File: src/rtl/pal_config_sequencer_pkg.sv
// Shared types and constants for the PAL configuration sequencer: FSM state
// encoding, default geometry and the literal-width helper.
package pal_pkg;

  typedef enum logic [1:0] {
    IDLE     = 2'd0,
    LOAD_AND = 2'd1,
    LOAD_OR  = 2'd2,
    ARMED    = 2'd3
  } pal_state_e;

  localparam int DEF_NUM_INPUTS  = 5;
  localparam int DEF_NUM_TERMS   = 8;
  localparam int DEF_NUM_OUTPUTS = 4;

  // Every input contributes a true and a complemented literal.
  function automatic int lit_width(input int num_inputs);
    return 2 * num_inputs;
  endfunction

endpackage

File: src/rtl/pal_config_sequencer_if.sv
// Configuration handshake and evaluation bus of the PAL sequencer; the master
// side loads fuse rows and issues evaluation requests, the slave is the array.
interface pal_config_sequencer_if
  import pal_pkg::*;
#(
  parameter int NUM_INPUTS  = DEF_NUM_INPUTS,
  parameter int NUM_TERMS   = DEF_NUM_TERMS,
  parameter int NUM_OUTPUTS = DEF_NUM_OUTPUTS
);

  localparam int L = lit_width(NUM_INPUTS);

  logic                   cfg_start;
  logic                   cfg_valid;
  logic [L-1:0]           cfg_data;
  logic                   cfg_ready;
  logic                   cfg_done;
  logic                   cfg_err;
  logic                   busy;
  logic                   in_valid;
  logic [NUM_INPUTS-1:0]  in_data;
  logic                   out_valid;
  logic [NUM_OUTPUTS-1:0] out_data;

  modport master (
    output cfg_start, cfg_valid, cfg_data, in_valid, in_data,
    input  cfg_ready, cfg_done, cfg_err, busy, out_valid, out_data
  );

  modport slave (
    input  cfg_start, cfg_valid, cfg_data, in_valid, in_data,
    output cfg_ready, cfg_done, cfg_err, busy, out_valid, out_data
  );

endinterface

File: src/rtl/pal_literal_expander.sv
// Expands the PAL input vector into its literal vector: literal 2i is the
// input bit itself, literal 2i+1 its complement.
module pal_literal_expander #(
  parameter int NUM_INPUTS = 5
) (
  input  logic [NUM_INPUTS-1:0]   in_data,
  output logic [2*NUM_INPUTS-1:0] lits
);

  always_comb begin
    lits = '0;
    for (int i = 0; i < NUM_INPUTS; i++) begin
      lits[2*i]   = in_data[i];
      lits[2*i+1] = ~in_data[i];
    end
  end

endmodule

File: src/rtl/pal_config_sequencer.sv
// Programmable AND/OR array with a streamed fuse-map loader: AND rows then OR
// rows are written over a valid/ready handshake, after which the array evaluates.
module pal_config_sequencer
  import pal_pkg::*;
#(
  parameter int NUM_INPUTS  = DEF_NUM_INPUTS,
  parameter int NUM_TERMS   = DEF_NUM_TERMS,
  parameter int NUM_OUTPUTS = DEF_NUM_OUTPUTS
) (
  input logic                  clk,
  input logic                  rst_n,
  pal_config_sequencer_if.slave bus
);

  localparam int L       = lit_width(NUM_INPUTS);
  localparam int CNT_MAX = (NUM_TERMS > NUM_OUTPUTS) ? NUM_TERMS : NUM_OUTPUTS;
  localparam int CW      = (CNT_MAX > 1) ? $clog2(CNT_MAX) : 1;

  pal_state_e             state;
  logic [CW-1:0]          row_cnt;
  logic [L-1:0]           and_fuse [NUM_TERMS];
  logic [NUM_TERMS-1:0]   or_fuse  [NUM_OUTPUTS];
  logic                   cfg_err_q;
  logic                   out_valid_q;
  logic [NUM_OUTPUTS-1:0] out_data_q;

  logic [L-1:0]           lits;
  logic [NUM_TERMS-1:0]   terms;
  logic [NUM_OUTPUTS-1:0] eval_out;
  logic [L-1:0]           or_spill;
  logic                   loading;
  logic                   xfer;

  pal_literal_expander #(.NUM_INPUTS(NUM_INPUTS)) u_expander (
    .in_data (bus.in_data),
    .lits    (lits)
  );

  assign loading  = (state == LOAD_AND) || (state == LOAD_OR);
  assign xfer     = bus.cfg_valid && loading && !bus.cfg_start;
  assign or_spill = bus.cfg_data >> NUM_TERMS;

  // An unprogrammed AND fuse passes 1; an unprogrammed OR fuse contributes 0.
  always_comb begin
    terms = '0;
    for (int t = 0; t < NUM_TERMS; t++) begin
      terms[t] = &(~and_fuse[t] | lits);
    end
  end

  always_comb begin
    eval_out = '0;
    for (int o = 0; o < NUM_OUTPUTS; o++) begin
      eval_out[o] = |(or_fuse[o] & terms);
    end
  end

  always_ff @(posedge clk or negedge rst_n) begin
    if (!rst_n) begin
      state       <= IDLE;
      row_cnt     <= '0;
      cfg_err_q   <= 1'b0;
      out_valid_q <= 1'b0;
      out_data_q  <= '0;
      for (int t = 0; t < NUM_TERMS; t++) and_fuse[t] <= '0;
      for (int o = 0; o < NUM_OUTPUTS; o++) or_fuse[o] <= '0;
    end else begin
      out_valid_q <= 1'b0;
      if (bus.cfg_start) begin
        state     <= LOAD_AND;
        row_cnt   <= '0;
        cfg_err_q <= 1'b0;
      end else begin
        case (state)
          LOAD_AND: begin
            if (xfer) begin
              for (int t = 0; t < NUM_TERMS; t++) begin
                if (row_cnt == CW'(t)) and_fuse[t] <= bus.cfg_data;
              end
              if (row_cnt == CW'(NUM_TERMS - 1)) begin
                row_cnt <= '0;
                state   <= LOAD_OR;
              end else begin
                row_cnt <= row_cnt + 1'b1;
              end
            end
          end
          LOAD_OR: begin
            if (xfer) begin
              for (int o = 0; o < NUM_OUTPUTS; o++) begin
                if (row_cnt == CW'(o)) or_fuse[o] <= bus.cfg_data[NUM_TERMS-1:0];
              end
              // Bits beyond the term count are dropped but flagged sticky.
              if (|or_spill) cfg_err_q <= 1'b1;
              if (row_cnt == CW'(NUM_OUTPUTS - 1)) begin
                row_cnt <= '0;
                state   <= ARMED;
              end else begin
                row_cnt <= row_cnt + 1'b1;
              end
            end
          end
          ARMED: begin
            if (bus.in_valid) begin
              out_valid_q <= 1'b1;
              out_data_q  <= eval_out;
            end
          end
          default: state <= IDLE;
        endcase
      end
    end
  end

  assign bus.cfg_ready = loading;
  assign bus.busy      = loading;
  assign bus.cfg_done  = (state == ARMED);
  assign bus.cfg_err   = cfg_err_q;
  assign bus.out_valid = out_valid_q;
  assign bus.out_data  = out_data_q;

endmodule

File: src/flat_wrapper.sv
// flat-port wrapper written by rule: the top's interface ports become plain ports
module pal_config_sequencer_flat import pal_pkg::*;
#(
  parameter int NUM_INPUTS  = DEF_NUM_INPUTS,
  parameter int NUM_TERMS   = DEF_NUM_TERMS,
  parameter int NUM_OUTPUTS = DEF_NUM_OUTPUTS
)
  (clk, rst_n, bus_cfg_start, bus_cfg_valid, bus_cfg_data, bus_in_valid, bus_in_data, bus_cfg_ready, bus_cfg_done, bus_cfg_err, bus_busy, bus_out_valid, bus_out_data);
  pal_config_sequencer_if #(.NUM_INPUTS(NUM_INPUTS), .NUM_TERMS(NUM_TERMS), .NUM_OUTPUTS(NUM_OUTPUTS)) bus_i ();
  input logic clk;
  input logic rst_n;
  input wire logic [$bits(bus_i.cfg_start)-1:0] bus_cfg_start;
  input wire logic [$bits(bus_i.cfg_valid)-1:0] bus_cfg_valid;
  input wire logic [$bits(bus_i.cfg_data)-1:0] bus_cfg_data;
  input wire logic [$bits(bus_i.in_valid)-1:0] bus_in_valid;
  input wire logic [$bits(bus_i.in_data)-1:0] bus_in_data;
  output wire logic [$bits(bus_i.cfg_ready)-1:0] bus_cfg_ready;
  output wire logic [$bits(bus_i.cfg_done)-1:0] bus_cfg_done;
  output wire logic [$bits(bus_i.cfg_err)-1:0] bus_cfg_err;
  output wire logic [$bits(bus_i.busy)-1:0] bus_busy;
  output wire logic [$bits(bus_i.out_valid)-1:0] bus_out_valid;
  output wire logic [$bits(bus_i.out_data)-1:0] bus_out_data;
  assign bus_i.cfg_start = bus_cfg_start;
  assign bus_i.cfg_valid = bus_cfg_valid;
  assign bus_i.cfg_data = bus_cfg_data;
  assign bus_i.in_valid = bus_in_valid;
  assign bus_i.in_data = bus_in_data;
  assign bus_cfg_ready = bus_i.cfg_ready;
  assign bus_cfg_done = bus_i.cfg_done;
  assign bus_cfg_err = bus_i.cfg_err;
  assign bus_busy = bus_i.busy;
  assign bus_out_valid = bus_i.out_valid;
  assign bus_out_data = bus_i.out_data;
  pal_config_sequencer #(.NUM_INPUTS(NUM_INPUTS), .NUM_TERMS(NUM_TERMS), .NUM_OUTPUTS(NUM_OUTPUTS)) u_core (.clk(clk), .rst_n(rst_n), .bus(bus_i));
endmodule
File: config.mk
export PLATFORM = asap7
export DESIGN_NAME = pal_config_sequencer_flat
export DESIGN_NICKNAME = d
export VERILOG_FILES = /design/src/rtl/pal_config_sequencer_pkg.sv /design/src/rtl/pal_config_sequencer_if.sv /design/src/rtl/pal_literal_expander.sv /design/src/rtl/pal_config_sequencer.sv /design/src/flat_wrapper.sv
export SDC_FILE = /design/constraint.sdc
export NUM_CORES = 1
export LEC_CHECK = 0
export ABC_AREA = 1
export BUFFER_PORTS_ARGS = -buffer_cell BUFx2_ASAP7_75t_R
export CAP_MARGIN = 20
export CORE_MARGIN = 1.2
export CORE_UTILIZATION = 45
export CORNER = TC
export CTS_CLUSTER_SIZE = 8
export DETAILED_ROUTE_END_ITERATION = 6
export PLACE_DENSITY = 0.64
export SETUP_SLACK_MARGIN = 30.0
export SLEW_MARGIN = 20
export SYNTH_ARGS = -nofsm -noshare
export SYNTH_HDL_FRONTEND = slang
export SYNTH_SLANG_ARGS = --single-unit
File: constraint.sdc
# times in ps, capacitances in fF
create_clock -name clk -period 365 [get_ports clk]
set_input_delay 36.5 -clock clk [delete_from_list [all_inputs] [get_ports clk]]
set_output_delay 36.5 -clock clk [all_outputs]
set_load 0.5 [all_outputs]
# --- Word level (Yosys, flattened, before mapping) ---
# Index checks and enable logic that the tools add are counted.
totals:
  register_bits: 123
  input_bits: 20
  out_inout_bits: 9
  wordCells: 116
op_classes:
  add_sub_neg: 1
  n_eq_ne: 15
  mux: 19
  bitwise_logic: 26
  reduce_logical: 38
op_table:
  columns: ["cell", "count"]
  rows:
  - ["$not A10 Y10", 8]
  - ["$or A10 B10 Y10", 8]
  - ["$reduce_and A10 Y1", 8]
  - ["$reduce_and A4 Y1", 12]
  - ["$and A8 B8 Y8", 4]
  - ["$reduce_or A8 Y1", 4]
  - ["$mux W3", 5]
  - ["$eq A3 B3 Y1 const B", 4]
  - ["$mux W2", 5]
  - ["$reduce_and A3 Y1", 3]
  - ["$mux W1", 7]
  - ["$eq A3 B2 Y1 const B", 2]
  - ["$ne A3 B2 Y1 const B", 2]
  - ["$ne A3 B3 Y1 const B", 2]
  - ["$not A1 Y1", 6]
  - ["$pmux W2 S3", 1]
  - ["$pmux W3 S2", 1]
  - ["$reduce_bool A2 Y1", 3]
  - ["$reduce_and A5 Y1", 1]
  - ["$eq A2 B2 Y1 const B", 2]
  - ["$add A3 B1 Y3 const B", 1]
  - ["$eq A3 B1 Y1 const B", 1]
  - ["$logic_not A3 Y1", 1]
  - ["$reduce_bool A3 Y1", 1]
  - ["other kinds (6)", 7]

# --- Depth between registers and ports, before layout ---
# Gate-level depths: netlist of the first run.
logic_depth:
  word_depth: 7
  depth_mapped: 10
  depth_no_buf: 9

# --- Modules after synthesis ---
# From an unflattened synthesis of the first run, not the netlist that was laid out.
hier_totals:
  hier_cells: 668
  area_unflattened_um2: 97.482
modules_own_cells:
  columns: ["mod", "instances", "cells_per_inst", "area_each_um2", "seq_area_each_um2"]
  rows:
  - ["pal_config_sequencer", 1, 658, 96.753, 46.627]
  - ["pal_literal_expander", 1, 10, 0.729, 0.000]

# --- Worst setup path after synthesis of the first run ---
# No wires, ideal clock.
synth_path:
  kind: "reg2reg"
  startpoint: "register u_core.state[1]"
  endpoint: "register u_core.and_fuse[28] in the netlist's numbering"
  arrival_time_ps: 280.2
  t_required_ps: 336.4
  setup_slack_ps: 56.2
  path_stages_with_launch: 10
  path_buffers: 1
  period_less_slack_ps: 308.8
  cell_sequence: "DFFASRHQNx1 -> NAND2x2 -> AO21x2 -> NOR2x2 -> INVx3 -> NOR2x2 -> NAND3x2 -> BUFx3 -> OAI21x1 -> OAI21x1"
synth_via:
  elab_chain_cells: 5
synth_rtl:
  columns: ["element", "line", "text"]
  rows:
  - ["start, declared", "pal_config_sequencer.sv:19", "pal_state_e state;"]
  - ["start signal, assigned", "pal_config_sequencer.sv:60", "state <= IDLE;"]
  - ["start signal, assigned", "pal_config_sequencer.sv:70", "state <= LOAD_AND;"]
  - ["start signal, assigned", "pal_config_sequencer.sv:82", "state <= LOAD_OR;"]
  - ["$eq A2 B1 Y1 or $eq A2 B2 Y1 (tied branches)", "pal_config_sequencer.sv:39, pal_config_sequencer.sv:74", null]
  - ["$logic_or A1 B1 Y1", "pal_config_sequencer.sv:39", "assign loading = (state == LOAD_AND) || (state == LOAD_OR);"]
  - ["$logic_and A1 B1 Y1 (2 in series)", "pal_config_sequencer.sv:40", "assign xfer = bus.cfg_valid && loading && !bus.cfg_start;"]
  - ["$reduce_and A4 Y1 (no line) (*)", null, null]
  - ["end signal, assigned by index", "pal_config_sequencer.sv:78", "if (row_cnt == CW'(t)) and_fuse[t] <= bus.cfg_data;"]
  - ["end, declared", "pal_config_sequencer.sv:21", "logic [L-1:0] and_fuse [NUM_TERMS];"]
# Mark *: on every way between the ends. The rest lies on a longest branch, timed or not.
# A chain may end at the register's enable or synchronous reset.

# --- Final worst setup path of the first run ---
layout_path:
  startpoint: "register u_core.state[1]"
  endpoint: "register u_core.and_fuse[76] in the netlist's numbering"
# The elaborated chain is that of the path after synthesis.

==> qor.csv, run 1 <==
metric;value;unit
# diodes;0;
status;complete, no violations;
endpoints failing setup;0;
Critical Path, Cell by Cell;INVx2 > NAND2x2 > AO21x2 > NOR2x2 > INVx3 > NOR2x2 > BUFx3 > NAND2x2 > BUFx6f > NAND2x1 > OA21x2;
Compound-Gate Fraction of Synth Area;21.6;%
io pins;29;
RSZ-0062 raised after global routing;true;
Worst Setup Start Kind;flip-flop;
Leakage;87.2;nW
synthesized area per cell;0.141;um2
sequential area share after synthesis;46.2;%
Reg power frac;36.7;%
cell-internal power;0.741;mW
Worst slew margin;55.9;%
Simple-Gate Fraction of Synth Area;23.6;%
WL/cell;2.04;um
Design Power;1.09;mW
Yosys reg bits;123;
CP startpoint;u_core.state[1];
via/cell ratio;6.70;
Core Region;217;um2
initial drt markers;136;
Setup Crit Path Kind;reg2reg;
CTS tree;done;
Reg2Reg Depth;11;
vias in the first global route;6141;
max-slew violation count;0;
Worst Skew;5.12;ps
largest net degree at the start of global routing;64;
Starting Density;46.4;%
maxcap violations;0;
Crit path largest cell delay;79;ps
clock sink count;123;
highest clock rate;3.03;GHz
Mapped Area;101;um2
Peak VDD IR;3510;uV
die width;17.4;um
Clk pwr share;39.8;%
crit path DAT;394;ps
Die Y;17.4;um
FP Rows;54;
CTS buffer count;17;
synth unique cells;29;
Net Sw Power;0.345;mW
clk buf depth;2;
critical path's top delay family;buffers and inverters;
Pwr Density;9280;nW/um2
r2r setup slk;35;ps
min cycle time layout;330;ps
buffer and inverter count on the worst path;4;
area grow syn2layout;16.1;%
root buffer cell;BUFx4;
Crit Reg-Reg Startpoint;u_core.state[1];
Global Route Usage Sum;8.39;%
total gr overflow;0;
first-pass GRT wire length;3200;um
XOR/XNOR Fraction of Synth Area;0;%
total negative slack;0;ps
placed cell areas;109;um2
share of cells above drive strength 1;17.7;%
Worst setup EP type;flip-flop;
Final Cell Area;117;um2
adder-cell share of the synthesized area;0;%
Cells after Synth;714;
Antenna Violating Nets Remaining;0;
port bufs;28;
Vias;6741;
Final period util;90.4;%
min-delay worst type;in2async;
crit path max fanout;20;
DRC viols;0;
placer congestion estimate;0.558;
worst slew pin tran;141;ps
combinational share of power;23.5;%
# nets final;905;
clock-pin slew on the worst setup and hold paths;14;ps
Min Hold Slack;2.71;ps
drt pass-1 iters;4;
final WL;2050;um
Synthesis Warnings;1;
clock latency on the worst-skew pair;83;ps
CTS H-tree depth;4;
HPWL Detailed;1460;um
largest family of logic cells by synthesized area;simple AND/OR/NAND/NOR gates;
Sw Ratio;31.8;%
worst r2r dst;u_core.and_fuse[76];
Hold Violations, Final;0;
slowest CP cell;DFFASRHQNx1;
full die area;302;um2
Req. time, crit path;429;ps
state kept, by name, indices dropped and copies added, names as in the netlist:
| signal | cells |
|---|---|
| u_core.bus.out_valid | 1 |
| u_core.row_cnt | 3 |
| u_core.bus.out_data | 4 |
| u_core.and_fuse | 80 |
| u_core.or_fuse | 32 |
| u_core.bus.cfg_err | 1 |
| u_core.state | 2 |
through the flow:
step / setup slack (ps) / util, % / std cells
after global routing: 24.9 / 53.9 / 1006
after detailed placement: 29.5 / 50.2 / 943
after CTS: 29.9 / 53.3 / 994
after global placement: 38.5 / 50.2 / 943
final: 35.1 / 53.9 / 1006
after floorplan: 56.2 / - / 836
power by group through the flow:
| stage | Clock (mW) | Sequential (mW) | Combinational (mW) |
|---|---|---|---|
| 2_1_floorplan | 0 | 0.403 | 0.216 |
| 3_3_place_gp | 0 | 0.405 | 0.247 |
| 3_5_place_dp | 0 | 0.406 | 0.250 |
| 4_1_cts | 0.435 | 0.399 | 0.254 |
| 5_1_grt | 0.450 | 0.401 | 0.271 |
| 6_report | 0.432 | 0.399 | 0.256 |
cell usage after synthesis, drive strengths merged:
cell | instances | share of area, %
INV | 108 | 4.8
NAND3 | 22 | 3.8
NOR3 | 9 | 1.4
AOI22 | 2 | 0.29
OR2 | 4 | 0.35
AO32 | 1 | 0.12
BUF | 42 | 3.6
AOI211 | 4 | 0.69
DFFASRHQN | 123 | 46
AOI21 | 20 | 2.3
AND2 | 11 | 0.95
NAND2 | 88 | 7.9
AO21 | 65 | 5.8
TIEHI | 1 | 0.043
OA21 | 13 | 1.3
OAI21 | 96 | 11
OR4 | 3 | 0.30
OR3 | 1 | 0.087
NOR2 | 98 | 8.6
AND3 | 3 | 0.26
worst reg2reg max path, stage delays in order (launching register included):
cell and delay (ps):
DFFASRHQNx1 79, INVx2 20, NAND2x2 15, AO21x2 32, NOR2x2 17, INVx3 12, NOR2x2 25, BUFx3 27
NAND2x2 8, BUFx6f 24, NAND2x1 26, OA21x2 23
layout make-up:
type                            count  area [um2]
Tap cell                          108        3.15
Clock buffer                       28        4.90
Clock inverter                      4       0.292
Inverter                          108        4.87
Multi-Input combinational cell    440        45.7
Timing Repair Buffer               72        6.11
Tie cell                          123        5.38
Fill cell                        1150         100
Sequential cell                   123        46.6
layout by cell type, fill, tap and decap left out, types with 4 or more instances in the layout:
cell and count:
TIEHIx1 123, BUFx6f 5, NOR2x1 96, NAND2x2 4, AO21x1 53, AO21x2 12, INVx2 5, INVx3 5
NAND3x1 20, OA21x2 13, BUFx2 52, NAND2x1 84, NOR3x1 9, INVx1 101, AOI211x1 4, AOI21x1 20
AND2x2 11, BUFx3 18, OAI21x1 96, BUFx10 20, DFFASRHQNx1 123
how the worst max path moves through the flow:
stage	endpoint	slack [ps]	cells after the start
2_1_floorplan	u_core.and_fuse[28]	56	9
3_3_place_gp	u_core.and_fuse[55]	38	9
3_5_place_dp	u_core.and_fuse[57]	30	10
4_1_cts	u_core.and_fuse[45]	30	7
5_1_grt	u_core.and_fuse[76]	25	11
6_report	u_core.and_fuse[76]	35	11
cell families after synthesis:
| group | Yosys count |
|---|---|
| other | 1 |
| AOI/OAI and AO/OA | 201 |
| buffers and inverters | 150 |
| and+or+nand+nor | 239 |
| DFF | 123 |
layer usage:
metal	wire (um)	GRT usage (%)	up-vias
M4	157	1.95	26
M1	-	-	2469
M7	0	0	-
M5	29	1.79	0
M3	1020	16.8	345
M2	839	20.4	3901
M6	0	0	0
repair_timing:
action | in CTS | in global routing
setup buffers | 1 | 9
gates cloned | 0 | 1
endpoints found under the hold margin | 86 | 3
gates resized for setup | 0 | 3
pin swaps | 0 | 3
hold buffers | 18 | 2
setup endpoints to repair | 8 | 48
Power figures use the tool's default switching activity.
==> inputs of run 2 (changes only) <==
==> constraint.sdc (replaced) <==
# times in ps, capacitances in fF
create_clock -name clk -period 365 [get_ports clk]
set_input_delay 73 -clock clk [delete_from_list [all_inputs] [get_ports clk]]
set_output_delay 73 -clock clk [all_outputs]
set_load 0.5 [all_outputs]
==> run 2 against run 1 <==
  * Fmax rose by 0.71%
  * Count of clock-buffer cells in the layout is 1 lower
  * Cell count shrank 2.8%
  * Die area unchanged
  * Flip-flop and latch count unchanged
  * Highest routed layer unchanged
==> qor.csv, run 2 (synthesis gave the netlist of run 1 again) <==
metric;value;unit
fin cells;978;
placed cell areas;109;um2
leading cell types in the layout, fill and taps excluded;DFFASRHQNx1 (123), TIEHIx1 (123), INVx1 (101);
total gr overflow;0;
DRC viols;0;
die width;17.4;um
first-pass GRT wire length;3180;um
Worst setup EP type;flip-flop;
multi-input logic area;45.7;um2
final WL;2010;um
WL/cell;2.05;um
Design Power;1.08;mW
CTS H-tree depth;4;
CP startpoint;u_core.state[0];
DRT M2 WL;811;um
Final Cell Area;115;um2
Min Hold Slack;7.17;ps
Leakage;85.1;nW
status;complete, no violations;
Core Util, Final;53.1;%
Die Y;17.4;um
combinational share of power;23.5;%
root buffer cell;BUFx4;
Vias;6488;
max-slew violation count;0;
Final period util;89.7;%
crit path DAT;402;ps
Req. time, crit path;439;ps
Peak VDD IR;3810;uV
PnR worst setup slack;37.4;ps
endpoints failing setup;0;
initial drt markers;169;
Starting Density;46.4;%
Pwr Density;9340;nW/um2
share of cells above drive strength 1;15.1;%
Post-Place Worst Slack;32.6;ps
vias in the first global route;6005;
clock-pin slew on the worst setup and hold paths;13;ps
cell-internal power;0.744;mW
port bufs;28;
io pins;29;
Worst slew margin;60.0;%
min cycle time layout;328;ps
Crit Reg-Reg Startpoint;u_core.state[0];
placer congestion estimate;0.550;
Global Route Usage Sum;8.36;%
Net Sw Power;0.334;mW
CTS buffer count;17;
highest clock rate;3.05;GHz
FP Rows;54;
DR WL M4;150;um
area grow syn2layout;14.5;%
Antenna Violating Nets Remaining;0;
worst slew pin tran;128;ps
min-delay worst type;in2async;
Register Area;46.6;um2
M3 Wirelength;1020;um
Worst Setup Start Kind;flip-flop;
Reg power frac;37.0;%
CTS tree;done;
clock latency on the worst-skew pair;83;ps
Worst Skew;5.46;ps
Critical Path Sink;u_core.and_fuse[77];
maxcap violations;0;
full die area;302;um2
Core Region;217;um2
Sw Ratio;31.0;%
RSZ-0062 raised after global routing;true;
max FFs per register;80;
HPWL Detailed;1450;um
Fill cells;1101;
dpl cells;944;
worst r2r dst;u_core.and_fuse[77];
clock sink count;123;
total negative slack;0;ps
via/cell ratio;6.63;
# diodes;0;
drt pass-1 iters;4;
crit path max fanout;20;
clk buf depth;2;
Top reg by flops;u_core.and_fuse;
r2r setup slk;37;ps
Clk pwr share;39.5;%
largest net degree at the start of global routing;124;
Setup Crit Path Kind;reg2reg;
# nets final;882;
Reg2Reg Depth;9;
Hold Violations, Final;0;
[run 2: changes by cell type in the layout (fill, tap and decap cells not counted), moves of 2 or more]
cell / delta
BUFx24: +2
BUFx3: -3
BUFx8: +3
BUFx2: -22
INVx3: -4
[run 2: worst min-delay path by stage]
stage                  startpoint                  end  slack (ps)  cells after the start
2_1_floorplan               rst_n   u_core.and_fuse[0]          52                      0
3_3_place_gp   u_core.and_fuse[3]   u_core.and_fuse[3]          57                      1
3_5_place_dp   u_core.and_fuse[3]   u_core.and_fuse[3]          59                      1
4_1_cts           bus_cfg_data[8]  u_core.and_fuse[38]          17                      3
5_1_grt                     rst_n   u_core.and_fuse[7]           3                      3
6_report                    rst_n   u_core.and_fuse[7]           7                      3
[run 2: power groups by stage]
stage,logic [mW],registers (mW),clock network (mW)
after detailed placement,0.250,0.406,0
final,0.254,0.399,0.425
after global placement,0.247,0.406,0
after floorplan,0.216,0.403,0
after CTS,0.251,0.400,0.430
after global routing,0.269,0.401,0.444
[run 2: cell type report]
type / instances / share of cell area (%)
timing repair buffer: 49 / 4.17
inverter: 108 / 4.22
tap: 108 / 2.73
sequential: 123 / 40.4
clock buffer: 27 / 4.33
tie: 123 / 4.66
multi-input combinational: 440 / 39.5
[run 2: worst max-delay path: stages (launching register included)]
cell,delay (ps)
DFFASRHQNx1,78
INVx4,18
NAND2x2,19
AO21x2,31
NOR2x2,17
INVx3,14
NOR2x2,24
NAND2x2,54
NOR2x1,22
AO21x2,28
[run 2: repair_timing]
item,in CTS,in global routing
gates resized for setup,0,2
setup buffers,2,2
pin swaps,0,2
hold buffers,0,1
cloned,0,0
hold endpoints to repair,0,1
endpoints found under the setup margin,14,44
[run 2: routing by layer]
| layer | vias up | part of all wire, % | GRT usage [%] |
|---|---|---|---|
| M6 | 0 | 0 | 0 |
| M2 | 3717 | 40 | 20.1 |
| M4 | 24 | 7.5 | 1.77 |
| M1 | 2418 | - | - |
| M7 | - | 0 | 0 |
| M5 | 0 | 1.3 | 1.86 |
| M3 | 329 | 51 | 17.1 |
